===== config.mk =====
export PLATFORM = ihp-sg13g2
export DESIGN_NAME = div_issue_ctrl_flat
export DESIGN_NICKNAME = d
export VERILOG_FILES = /design/src/rtl/div_pkg.sv /design/src/rtl/div_issue_ctrl_if.sv /design/src/rtl/div_watchdog.sv /design/src/rtl/div_issue_ctrl.sv /design/src/flat_wrapper.sv
export SDC_FILE = /design/constraint.sdc
export NUM_CORES = 1
export LEC_CHECK = 0
export ABC_AREA = 1
export BUFFER_PORTS_ARGS = -buffer_cell sg13g2_buf_2
export CAP_MARGIN = 20
export CORE_MARGIN = 25
export CORE_UTILIZATION = 46
export CTS_BUF_LIST = sg13g2_buf_8 sg13g2_buf_16
export CTS_CLUSTER_SIZE = 5
export DETAILED_ROUTE_END_ITERATION = 10
export PLACE_DENSITY_LB_ADDON = 0.1
export SYNTH_ARGS = -nofsm -noshare
export SYNTH_HDL_FRONTEND = slang
export SYNTH_HIERARCHICAL = 1
export SYNTH_SLANG_ARGS = --single-unit

===== constraint.sdc =====
create_clock -name clk -period 2.81 [get_ports clk]
set_input_delay 0.281 -clock clk [delete_from_list [all_inputs] [get_ports clk]]
set_output_delay 0.281 -clock clk [all_outputs]
set_load 0.005 [all_outputs]

===== src/rtl/div_pkg.sv =====
// Shared types and constants for the divider issue controller.
package div_pkg;

  localparam int DIV_WIDTH           = 32;
  localparam int DIV_STEPS           = 32;
  localparam int DIV_NOMINAL_LATENCY = DIV_STEPS + 2;

  // Divide-by-zero answers with every quotient bit set and the dividend as remainder.
  localparam logic DIV_ZERO_QUOTIENT_BIT = 1'b1;

  typedef enum logic [1:0] {
    ST_IDLE  = 2'd0,
    ST_CLEAR = 2'd1,
    ST_RUN   = 2'd2,
    ST_RESP  = 2'd3
  } div_state_e;

endpackage


===== src/rtl/div_issue_ctrl_if.sv =====
// Request, divider and response signals of the divider issue controller.
interface div_issue_ctrl_if
  import div_pkg::*;
#(
  parameter int WIDTH = DIV_WIDTH
) ();

  logic             req_valid;
  logic             req_ready;
  logic [WIDTH-1:0] req_dividend;
  logic [WIDTH-1:0] req_divisor;

  logic             div_Reset;
  logic             div_Run;
  logic [WIDTH-1:0] div_dividend;
  logic [WIDTH-1:0] div_divisor;
  logic             div_pre_finish;
  logic             div_Ready;
  logic [WIDTH-1:0] div_quotient;
  logic [WIDTH-1:0] div_remainder;

  logic             rsp_valid;
  logic             rsp_ready;
  logic [WIDTH-1:0] rsp_quotient;
  logic [WIDTH-1:0] rsp_remainder;
  logic             rsp_div_zero;
  logic             rsp_error;

  modport slave (
    input  req_valid, req_dividend, req_divisor,
    input  div_pre_finish, div_Ready, div_quotient, div_remainder,
    input  rsp_ready,
    output req_ready,
    output div_Reset, div_Run, div_dividend, div_divisor,
    output rsp_valid, rsp_quotient, rsp_remainder, rsp_div_zero, rsp_error
  );

  modport master (
    output req_valid, req_dividend, req_divisor,
    output div_pre_finish, div_Ready, div_quotient, div_remainder,
    output rsp_ready,
    input  req_ready,
    input  div_Reset, div_Run, div_dividend, div_divisor,
    input  rsp_valid, rsp_quotient, rsp_remainder, rsp_div_zero, rsp_error
  );

endinterface


===== src/rtl/div_watchdog.sv =====
// Counts consecutive Run cycles and flags the last one allowed before timeout.
module div_watchdog #(
  parameter int TIMEOUT_CYCLES = 48
) (
  input  logic clk,
  input  logic rst,
  input  logic run_i,
  output logic expired_o
);

  localparam int                CNT_W    = $clog2(TIMEOUT_CYCLES + 1);
  localparam logic [CNT_W-1:0]  CNT_LAST = CNT_W'(TIMEOUT_CYCLES - 1);

  logic [CNT_W-1:0] count_q;
  logic [CNT_W-1:0] count_d;

  // The controller always passes through CLEAR, so the count is zero on RUN entry.
  always_comb begin
    count_d = '0;
    if (run_i) begin
      count_d = count_q + CNT_W'(1);
    end
  end

  always_ff @(posedge clk or posedge rst) begin
    if (rst) begin
      count_q <= '0;
    end else begin
      count_q <= count_d;
    end
  end

  assign expired_o = run_i && (count_q == CNT_LAST);

endmodule


===== src/rtl/div_issue_ctrl.sv =====
// Divider Run/Ready initiator: request handshake, clear/run sequencing, result handshake.
// Optional Run watchdog enabled by defining DIV_TIMEOUT_EN.
module div_issue_ctrl
  import div_pkg::*;
#(
  parameter int WIDTH          = DIV_WIDTH,
  parameter int TIMEOUT_CYCLES = 48
) (
  input  logic       clk,
  input  logic       Reset,
  div_issue_ctrl_if.slave bus
);

  div_state_e       state_q,      state_d;
  logic [WIDTH-1:0] dividend_q,   dividend_d;
  logic [WIDTH-1:0] divisor_q,    divisor_d;
  logic [WIDTH-1:0] quotient_q,   quotient_d;
  logic [WIDTH-1:0] remainder_q,  remainder_d;
  logic             div_zero_q,   div_zero_d;
  logic             error_q,      error_d;
  logic             pre_seen_q,   pre_seen_d;
  logic             div_rst_q,    div_rst_d;
  logic             timeout;

  if (TIMEOUT_CYCLES < 1) begin : g_timeout_param_check
    $error("TIMEOUT_CYCLES must be at least 1");
  end

`ifdef DIV_TIMEOUT_EN
  div_watchdog #(
    .TIMEOUT_CYCLES (TIMEOUT_CYCLES)
  ) u_watchdog (
    .clk       (clk),
    .rst       (Reset),
    .run_i     (state_q == ST_RUN),
    .expired_o (timeout)
  );
`else
  assign timeout = 1'b0;
`endif

  always_comb begin
    state_d     = state_q;
    dividend_d  = dividend_q;
    divisor_d   = divisor_q;
    quotient_d  = quotient_q;
    remainder_d = remainder_q;
    div_zero_d  = div_zero_q;
    error_d     = error_q;
    pre_seen_d  = pre_seen_q;
    div_rst_d   = 1'b0;

    case (state_q)
      ST_IDLE: begin
        if (bus.req_valid) begin
          dividend_d = bus.req_dividend;
          divisor_d  = bus.req_divisor;
          if (bus.req_divisor == '0) begin
            quotient_d  = {WIDTH{DIV_ZERO_QUOTIENT_BIT}};
            remainder_d = bus.req_dividend;
            div_zero_d  = 1'b1;
            error_d     = 1'b0;
            state_d     = ST_RESP;
          end else begin
            div_rst_d = 1'b1;
            state_d   = ST_CLEAR;
          end
        end
      end

      ST_CLEAR: begin
        pre_seen_d = 1'b0;
        state_d    = ST_RUN;
      end

      ST_RUN: begin
        // Ready is legal only after pre_finish was seen on an earlier Run cycle.
        if (bus.div_Ready) begin
          quotient_d  = bus.div_quotient;
          remainder_d = bus.div_remainder;
          div_zero_d  = 1'b0;
          error_d     = !pre_seen_q;
          state_d     = ST_RESP;
        end else if (timeout) begin
          quotient_d  = '0;
          remainder_d = '0;
          div_zero_d  = 1'b0;
          error_d     = 1'b1;
          state_d     = ST_RESP;
        end else if (bus.div_pre_finish) begin
          pre_seen_d = 1'b1;
        end
      end

      ST_RESP: begin
        if (bus.rsp_ready) begin
          div_zero_d = 1'b0;
          error_d    = 1'b0;
          div_rst_d  = 1'b1;
          state_d    = ST_IDLE;
        end
      end

      default: begin
        state_d = ST_IDLE;
      end
    endcase
  end

  always_ff @(posedge clk or posedge Reset) begin
    if (Reset) begin
      state_q     <= ST_IDLE;
      dividend_q  <= '0;
      divisor_q   <= '0;
      quotient_q  <= '0;
      remainder_q <= '0;
      div_zero_q  <= 1'b0;
      error_q     <= 1'b0;
      pre_seen_q  <= 1'b0;
      div_rst_q   <= 1'b0;
    end else begin
      state_q     <= state_d;
      dividend_q  <= dividend_d;
      divisor_q   <= divisor_d;
      quotient_q  <= quotient_d;
      remainder_q <= remainder_d;
      div_zero_q  <= div_zero_d;
      error_q     <= error_d;
      pre_seen_q  <= pre_seen_d;
      div_rst_q   <= div_rst_d;
    end
  end

  // Reset is ORed in so the sequencer clear drops as soon as Reset releases.
  assign bus.div_Reset     = div_rst_q | Reset;
  assign bus.div_Run       = (state_q == ST_RUN);
  assign bus.req_ready     = (state_q == ST_IDLE);
  assign bus.rsp_valid     = (state_q == ST_RESP);
  assign bus.div_dividend  = dividend_q;
  assign bus.div_divisor   = divisor_q;
  assign bus.rsp_quotient  = quotient_q;
  assign bus.rsp_remainder = remainder_q;
  assign bus.rsp_div_zero  = div_zero_q;
  assign bus.rsp_error     = error_q;

endmodule


===== src/flat_wrapper.sv =====
// flat-port wrapper written by rule: the top's interface ports become plain ports
module div_issue_ctrl_flat import div_pkg::*;
#(
  parameter int WIDTH          = DIV_WIDTH,
  parameter int TIMEOUT_CYCLES = 48
)
  (clk, Reset, bus_req_valid, bus_req_dividend, bus_req_divisor, bus_div_pre_finish, bus_div_Ready, bus_div_quotient, bus_div_remainder, bus_rsp_ready, bus_req_ready, bus_div_Reset, bus_div_Run, bus_div_dividend, bus_div_divisor, bus_rsp_valid, bus_rsp_quotient, bus_rsp_remainder, bus_rsp_div_zero, bus_rsp_error);
  div_issue_ctrl_if #(.WIDTH(WIDTH)) bus_i ();
  input  logic clk;
  input  logic Reset;
  input wire logic [$bits(bus_i.req_valid)-1:0] bus_req_valid;
  input wire logic [$bits(bus_i.req_dividend)-1:0] bus_req_dividend;
  input wire logic [$bits(bus_i.req_divisor)-1:0] bus_req_divisor;
  input wire logic [$bits(bus_i.div_pre_finish)-1:0] bus_div_pre_finish;
  input wire logic [$bits(bus_i.div_Ready)-1:0] bus_div_Ready;
  input wire logic [$bits(bus_i.div_quotient)-1:0] bus_div_quotient;
  input wire logic [$bits(bus_i.div_remainder)-1:0] bus_div_remainder;
  input wire logic [$bits(bus_i.rsp_ready)-1:0] bus_rsp_ready;
  output wire logic [$bits(bus_i.req_ready)-1:0] bus_req_ready;
  output wire logic [$bits(bus_i.div_Reset)-1:0] bus_div_Reset;
  output wire logic [$bits(bus_i.div_Run)-1:0] bus_div_Run;
  output wire logic [$bits(bus_i.div_dividend)-1:0] bus_div_dividend;
  output wire logic [$bits(bus_i.div_divisor)-1:0] bus_div_divisor;
  output wire logic [$bits(bus_i.rsp_valid)-1:0] bus_rsp_valid;
  output wire logic [$bits(bus_i.rsp_quotient)-1:0] bus_rsp_quotient;
  output wire logic [$bits(bus_i.rsp_remainder)-1:0] bus_rsp_remainder;
  output wire logic [$bits(bus_i.rsp_div_zero)-1:0] bus_rsp_div_zero;
  output wire logic [$bits(bus_i.rsp_error)-1:0] bus_rsp_error;
  assign bus_i.req_valid = bus_req_valid;
  assign bus_i.req_dividend = bus_req_dividend;
  assign bus_i.req_divisor = bus_req_divisor;
  assign bus_i.div_pre_finish = bus_div_pre_finish;
  assign bus_i.div_Ready = bus_div_Ready;
  assign bus_i.div_quotient = bus_div_quotient;
  assign bus_i.div_remainder = bus_div_remainder;
  assign bus_i.rsp_ready = bus_rsp_ready;
  assign bus_req_ready = bus_i.req_ready;
  assign bus_div_Reset = bus_i.div_Reset;
  assign bus_div_Run = bus_i.div_Run;
  assign bus_div_dividend = bus_i.div_dividend;
  assign bus_div_divisor = bus_i.div_divisor;
  assign bus_rsp_valid = bus_i.rsp_valid;
  assign bus_rsp_quotient = bus_i.rsp_quotient;
  assign bus_rsp_remainder = bus_i.rsp_remainder;
  assign bus_rsp_div_zero = bus_i.rsp_div_zero;
  assign bus_rsp_error = bus_i.rsp_error;
  div_issue_ctrl #(.WIDTH(WIDTH), .TIMEOUT_CYCLES(TIMEOUT_CYCLES)) u_core (.clk(clk), .Reset(Reset), .bus(bus_i));
endmodule

# Word-level counts from Yosys, hierarchy flattened

Index checks and enable logic that the tools add are counted.

Register bits after elaboration: 134
Input port bits: 134
Output and inout port bits: 134
Logic and storage cells: 59

Equality and inequality tests: 9
Muxes and demuxes: 29
Bitwise operators: 1
Reduce and logical (&&, ||, !) cells: 11

Operator list:

| kind                                                                   | count |
|---|---|
| 32-bit 2-to-1 mux                                                      | 6 |
| 32-bit case mux with 2 select lines                                    | 2 |
| 32-bit logical NOT                                                     | 1 |
| 1-bit 2-to-1 mux                                                       | 12 |
| 2-bit != test (second input constant)                                  | 5 |
| 2-bit 2-to-1 mux                                                       | 4 |
| 2-bit case mux with 4 select lines                                     | 1 |
| 1-bit case mux with 3 select lines                                     | 2 |
| 3-bit AND reduction                                                    | 2 |
| 5-bit AND reduction                                                    | 1 |
| 2-bit equality test (second input constant)                            | 2 |
| 1-bit case mux with 2 select lines                                     | 2 |
| 4-bit AND reduction                                                    | 1 |
| 2-bit nonzero test                                                     | 2 |
| 3-bit nonzero test                                                     | 1 |
| 2-bit by 1-bit equality test with 1-bit output (second input constant) | 1 |
| 2-bit logical NOT                                                      | 1 |
| 2-bit by 1-bit != test with 1-bit output (second input constant)       | 1 |
| 2-bit AND reduction                                                    | 1 |
| 1-bit logical NOT                                                      | 1 |
| 1-bit OR                                                               | 1 |

# Depth between registers and ports, before layout

Gate-level depths: netlist (run 1).

Depth in word-level cells: 4
Depth in mapped cells: 12
Depth with buffers taken out: 9

# Worst setup path before layout (run 1)

Ideal clock, no wire load.

Path type: input port to output port
Start point: in Reset
End point: out bus_div_Reset
Arrival time: 2.479 ns
Data required time: 2.529 ns
Slack: 0.050 ns
Stages: 2
Path buffers: 0
Path through: inv_1 > nand2b_1

Longest elaborated chain between the ends: 1

RTL lines:

| item            | RTL line              | source |
|---|---|---|
| start, declared | flat_wrapper.sv:10    | `input logic Reset;` |
| 1-bit OR        | div_issue_ctrl.sv:135 | `assign bus.div_Reset = div_rst_q \| Reset;` |
| end, declared   | flat_wrapper.sv:20    | `output wire logic [$bits(bus_i.div_Reset)-1:0] bus_div_Reset;` |

No other way between the ends.

# Worst setup path after layout (run 1)

Start point: reg u_core.state_q[1]
End point: reg u_core.quotient_q[4], in the netlist u_core/bus.rsp_quotient[4]

Longest elaborated chain between the ends: 3
Elaborated cells on any way between the ends: 8
Those cells by class: 4 x eq/ne; 1 x mux; 3 x reduce/logical

RTL lines:

| item                                                     | RTL line              | source |
|---|---|---|
| start, declared                                          | div_issue_ctrl.sv:14  | `div_state_e state_q, state_d;` |
| start signal, assigned                                   | div_issue_ctrl.sv:122 | `state_q <= state_d;` |
| 2-bit equality test or 2-bit logical NOT (tied branches) | div_issue_ctrl.sv:53  | `case (state_q)` |
| 2-bit != test (no line) (tied with other cells)          | -                     |  |
| 4-bit AND reduction (no line)                            | -                     |  |
| end signal, assigned                                     | div_issue_ctrl.sv:125 | `quotient_q <= quotient_d;` |
| end, declared                                            | div_issue_ctrl.sv:17  | `logic [WIDTH-1:0] quotient_q, quotient_d;` |

Several ways; a longest one is shown, not always the timed one.
A chain may end at the register's enable or synchronous reset.

==> impl_metrics.tcl, run 1 <==
set metrics [dict create \
    timing.fmax_ghz 0.595 \
    dpl.hpwl_um 25000 \
    use_metal2_pct 22.1 \
    syn_avg_cell_area_um2 17.7 \
    critPathMaxFanout 8 \
    setup_violations 0 \
    final_cell_mix "buf_2 (270), dfrbpq_1 (134), inv_1 (96), buf_1 (75), nor3_1 (66)" \
    arrival_ns 1.92 \
    hold_depth 3 \
    syn-instance-count 691 \
    power.density_nw_per_um2 584 \
    vdd_drop_max_mv 7.57 \
    first_pass_iters 4 \
    crit_path_start_kind "flop" \
    grt_pass1_wl_um 44500 \
    min_from "bus_rsp_ready" \
    clockPowerShare_pct 25.3 \
    num_antenna_cells 0 \
    initial_core_util_pct 47.4 \
    nWellTaps 0 \
    overflow 0 \
    initialDrtViolationCount 234 \
    insertion_delay_ns 0.37 \
    ys_seq_area_share_pct 53.6 \
    grtUsageTotal_pct 8.79 \
    vias 5621 \
    cts_tree "done" \
    rsz0062_at_grt "no" \
    ctsResizeCount 0 \
    drv_cap 0 \
    worstSetupEndpointType "flop" \
    drv_slew 0 \
    worst_hold_slack_ns 0.104 \
    cts_max_path_buffers 3 \
    path_clk_slew_ns 0.03 \
    grt_pass1_vias 6122 \
    grt_util_metal3_pct 14.0 \
    die_area_um2 45400 \
    wl_per_cell_um 28.8 \
    numCtsBuffers 49 \
    clock_sinks 134 \
    worst-path-buf-inv 4 \
    relSlewSlack_pct 87.7 \
    critPathTopFamily "buffers and inverters" \
    drive_gt1_share_pct 42.6 \
    grt_busiest_layer "Metal2" \
    ys_ff_latch 134 \
    cp.required_ns 3.05 \
    critPathMostFrequentCell "buf_1" \
    leakage_nw 723 \
    cp_slowest_stage_delay_ns 0.27 \
    hold_viol 0 \
    min_period_over_period_pct 59.8 \
    area_delta_synth_final_pct 31.6 \
    postCtsHoldBufs 0 \
    whs_endpoint "u_core/div_rst_q" \
    ant_nets 0 \
    clockRootBuffer "buf_8" \
    switchingPower_w 0.00247 \
    ios 268 \
    p_int_w 0.00694 \
    path_class "reg2reg" \
    grt_max_degree 17 \
    reg2reg_from "u_core/state_q[1]" \
    dp_slack_ns 1.05 \
    route.detailed.drc 0 \
    routed_wl_um 30300 \
    syn_area_um2 12200 \
    ys_warn_count 4 \
    failed_checks "max-fanout violations" \
    use_metal4_pct 0 \
    synth_area_leaders "dfrbpq_1 (54%), mux2_1 (8.0%), nor2b_2 (6.3%)" \
    finalWorstSetupSlack_ns 1.13 \
    cp_slowest_cell "o21ai_1" \
    viasPerCell 5.35 \
    outcome "finished, violations left" \
    combPwrFrac_pct 31.4 \
    yosys.area.top_type "dfrbpq_1" \
    nNetsFinal 1180 \
    switching_share_pct 26.2 \
    chipWidth_um 213 \
    synth_top_area_share_pct 53.6 \
    cts_setup_buffers 0 \
    rr_worst_depth 9 \
    skew_ns 0.00502 \
    h-tree-depth 5 \
    synth_cell_types 20 \
    fp.coreArea_um2 25800 \
    worstMarginPinSlew_ns 0.308 \
    gp_congestion 0.597 \
    drv_fanout 1 \
    fin_setup_tns_ns 0 \
    layout_commonest_cell "buf_2" \
    fp-row-count 42 \
    antenna_found_initial 0 \
    hold_class "in2reg" \
    r2r_setup_slack_ns 1.13 \
    layout_min_cycle_time_ns 1.68 \
    chipHeight_um 213 \
    r2r-end "u_core/bus.rsp_quotient[4]" \
    port_buffers 267 \
    synth_nets 825 \
    total_power_w 0.00941 \
    pwr-share-seq_pct 43.3 \
    worstPathCellList "nand2_2, o21ai_1, nor2_2, inv_2, buf_1, buf_1, buf_1, nor3_1, nor2_2" \
]
[logic make-up after synthesis]
kind of cell	after synthesis	share of synthesized area (%)
and+or+nand+nor	322	25.4
DFF	134	53.6
buffers and inverters	134	9.56
muxes	54	8.00
AOI/OAI and AO/OA	47	3.48
[worst register-to-register path: stages (launching register included)]
cell,delay (ns)
dfrbpq_1,0.24
nand2_2,0.20
o21ai_1,0.27
nor2_2,0.08
inv_2,0.09
buf_1,0.17
buf_1,0.15
buf_1,0.18
nor3_1,0.09
nor2_2,0.06
[cell usage after synthesis (all sizes together)]
master,count
nand2b,36
o21ai,26
nand2,36
buf,41
mux2,54
nor2,114
dfrbpq,134
nor3,66
a21oi,21
nand3b,1
nor2b,69
inv,93
[power groups by stage]
stage | logic, W | registers [W] | clock network (W)
2_1_floorplan | 0.00205 | 0.00407 | 0
3_3_place_gp | 0.00296 | 0.00407 | 0
3_5_place_dp | 0.00301 | 0.00409 | 0
4_1_cts | 0.00302 | 0.00408 | 0.00241
5_1_grt | 0.00329 | 0.00414 | 0.00251
6_report | 0.00296 | 0.00407 | 0.00238
[state kept, by name, indices dropped and copies added, names as in the netlist]
| register | flops |
|---|---|
| u_core/bus.rsp_error | 1 |
| u_core/bus.rsp_remainder | 32 |
| u_core/bus.rsp_quotient | 32 |
| u_core/pre_seen_q | 1 |
| u_core/div_rst_q | 1 |
| u_core/bus.div_dividend | 32 |
| u_core/bus.rsp_div_zero | 1 |
| u_core/bus.div_divisor | 32 |
| u_core/state_q | 2 |
[through the flow]
step | utilization [%] | cell area, µm² | instances
finish | 62.4 | 16100 | 1050
global route | 62.4 | 16100 | 1050
CTS | 62.4 | 16100 | 1050
detailed placement | 56.4 | 14600 | 995
global placement | 56.4 | 14600 | 995
floorplan | - | 12200 | 691
[layer usage]
layer,vias to the layer above,routed length [µm]
Metal5,-,0
Metal4,0,392
Metal3,57,13600
Metal2,2581,16300
Metal1,2983,-
[worst max path at each step]
stage,depth (start not counted),slack [ns],start,endpoint
after floorplan,1,0.02,Reset,u_core/bus.div_dividend[0]
after global placement,12,1.09,bus_req_divisor[19],u_core/bus.rsp_remainder[24]
after detailed placement,12,1.05,bus_req_divisor[19],u_core/bus.rsp_remainder[22]
after CTS,9,1.10,u_core/state_q[1],u_core/bus.rsp_quotient[4]
after global routing,9,0.96,u_core/state_q[1],u_core/bus.rsp_quotient[5]
final,9,1.13,u_core/state_q[1],u_core/bus.rsp_quotient[4]
[final cells by class]
type	instances	area (µm²)
fill	1369	9710
sequential	134	6560
clock inverter	6	32.7
timing repair buffer	345	2990
inverter	93	512
multi-input combinational	423	4510
clock buffer	49	1500
Note: power is estimated with default switching activity, not from simulation.
==> inputs of run 2 (changes only) <==
--- a/config.mk
+++ b/config.mk
@@ -9,7 +9,7 @@
 export BUFFER_PORTS_ARGS = -buffer_cell sg13g2_buf_2
 export CAP_MARGIN = 20
 export CORE_MARGIN = 25
-export CORE_UTILIZATION = 46
+export CORE_UTILIZATION = 51
 export CTS_BUF_LIST = sg13g2_buf_8 sg13g2_buf_16
 export CTS_CLUSTER_SIZE = 5
 export DETAILED_ROUTE_END_ITERATION = 10
==> constraint.sdc (replaced) <==
create_clock -name clk -period 1.69 [get_ports clk]
set_input_delay 0.169 -clock clk [delete_from_list [all_inputs] [get_ports clk]]
set_output_delay 0.169 -clock clk [all_outputs]
set_load 0.005 [all_outputs]
==> run 2 against run 1 <==
Effect of this change:
- the run still ends with max-fanout violations unresolved
- largest cell class unchanged
- critical endpoint is now u_core/bus.rsp_quotient[25]
- critical path depth up 4
- register-to-register slack worse by 0.85 ns
- utilization is 12 points higher
- flip-flop and latch count is the same
- combinational power up 77%
==> impl_metrics.tcl, run 2 (synthesized netlist as in run 1, its figures left out) <==
set metrics [dict create \
    outcome "finished, violations left" \
    failed_checks "max-fanout violations" \
    finalWorstSetupSlack_ns 0.117 \
    drv_slew 0 \
    drv_fanout 1 \
    relSlewSlack_pct 90.0 \
    reg2reg_from "u_core/state_q[0]" \
    drive_gt1_share_pct 40.4 \
    worstMarginPinSlew_ns 0.250 \
    min_period_over_period_pct 93.1 \
    vias 5955 \
    path_class "in2reg" \
    gp_congestion 0.605 \
    cp.required_ns 1.94 \
    ios 268 \
    power.density_nw_per_um2 921 \
    initialDrtViolationCount 306 \
    num-fill-cells 1005 \
    critPathMaxFanout 7 \
    hold_class "in2reg" \
    arrival_ns 1.82 \
    r2r-end "u_core/bus.rsp_remainder[4]" \
    skew_ns 0.00605 \
    vdd_drop_max_mv 13.0 \
    cts_tree "done" \
    chipHeight_um 205 \
    overflow 0 \
    area_delta_synth_final_pct 41.8 \
    route.detailed.drc 0 \
    h-tree-depth 5 \
    routed_wl_um 32600 \
    crit_end "u_core/bus.rsp_quotient[25]" \
    layout_commonest_cell "buf_2" \
    setup_violations 0 \
    fp-row-count 40 \
    cts_max_path_buffers 3 \
    wl_per_cell_um 28.8 \
    dp_slack_ns 0.163 \
    viasPerCell 5.25 \
    layout_min_cycle_time_ns 1.57 \
    worstSetupEndpointType "flop" \
    antenna_found_initial 0 \
    leakage_nw 533 \
    crit_path_start_kind "primary input" \
    timing.fmax_ghz 0.636 \
    chipWidth_um 205 \
    num_antenna_cells 0 \
    clockRootBuffer "buf_8" \
    grtUsageTotal_pct 10.2 \
    insertion_delay_ns 0.37 \
    final_cell_mix "buf_2 (277), dfrbpq_1 (134), inv_1 (95), buf_1 (87)" \
    die_area_um2 42000 \
    grt_pass1_wl_um 47400 \
    nNetsFinal 1265 \
    initial_core_util_pct 52.6 \
    first_pass_iters 4 \
    clock_sinks 134 \
    crit_start "bus_req_divisor[18]" \
    path_clk_slew_ns 0.02 \
    numCtsBuffers 49 \
    drv_cap 0 \
    ant_nets 0 \
    nWellTaps 0 \
    dpl.hpwl_um 25200 \
    grt_max_degree 17 \
    hold_viol 0 \
    port_buffers 267 \
    total_power_w 0.0160 \
    r2r_setup_slack_ns 0.28 \
    fp.coreArea_um2 23300 \
    cts_setup_buffers 0 \
    grt_pass1_vias 6357 \
    rsz0062_at_grt "yes" \
    rr_worst_depth 8 \
]
-- run 2: cell types whose count changed in the layout (fill, tap and decap cells not counted) --
cell / previous run / this run
inv_1: 96 / 95
nor3_1: 66 / 64
inv_2: 3 / 4
buf_4: 0 / 1
nor3_2: 0 / 2
dlygate4sd3_1: 0 / 64
buf_2: 270 / 277
buf_8: 33 / 34
buf_1: 75 / 87
-- run 2: through the flow --
step	util, %	setup TNS (ns)	cells	instance area, µm²	hold WS, ns
after detailed placement	63.4	0	1016	14800	0.286
after global placement	63.4	0	1016	14800	0.279
after global routing	74.6	-0.00872	1135	17400	0.0114
final	74.6	0	1135	17400	0.0233
after CTS	74.1	0	1129	17300	0.000192
after floorplan	-	0	691	12200	0.268
-- run 2: critical path: stages --
cell and delay, ns:
dlygate4sd3_1 0.37, buf_2 0.08, nor2_1 0.07, nand2_1 0.10
nor2_1 0.11, nand2_1 0.12, nor2_2 0.09, nor2b_1 0.07
buf_1 0.15, buf_2 0.14, buf_1 0.14, nor3_1 0.14
nor2_2 0.06
-- run 2: layout make-up --
cell class,instances,area [µm²],area share (%)
multi-input combinational,423,4530,26.1
timing repair buffer,430,4230,24.3
sequential,134,6560,37.8
clock inverter,6,32.7,0.188
clock buffer,49,1500,8.66
inverter,93,513,2.96
-- run 2: worst min-delay path by stage --
stage / slack (ns) / endpoint / start / cells after the start
floorplan: 0.27 / u_core/div_rst_q / bus_rsp_ready / 2
global placement: 0.28 / u_core/bus.div_dividend[21] / u_core/bus.div_dividend[21] / 2
detailed placement: 0.29 / u_core/bus.div_dividend[12] / u_core/bus.div_dividend[12] / 2
CTS: 0.0002 / u_core/bus.div_dividend[4] / bus_req_dividend[4] / 2
global route: 0.01 / u_core/bus.div_divisor[26] / bus_req_divisor[26] / 2
finish: 0.02 / u_core/pre_seen_q / bus_div_Ready / 3
-- run 2: where the power goes --
part / total [W] / internal (W) / switching, W
Combinational: 0.00524 / 0.00264 / 0.00260
Sequential: 0.00679 / 0.00628 / 0.000509
Clock: 0.00397 / 0.00281 / 0.00116
Total: 0.0160 / 0.0117 / 0.00427
-- run 2: per-layer routing --
metal,global-route usage (%),routed length (µm)
Metal5,0,0
Metal3,15.7,14000
Metal2,25.8,18000
Metal4,0.325,622
-- run 2: timing repair --
action / 4_1_cts / 5_1_grt
setup endpoints to repair: 0 / 7
hold buffers: 58 / 6
gates resized for setup: 0 / 4
endpoints found under the hold margin: 58 / 6
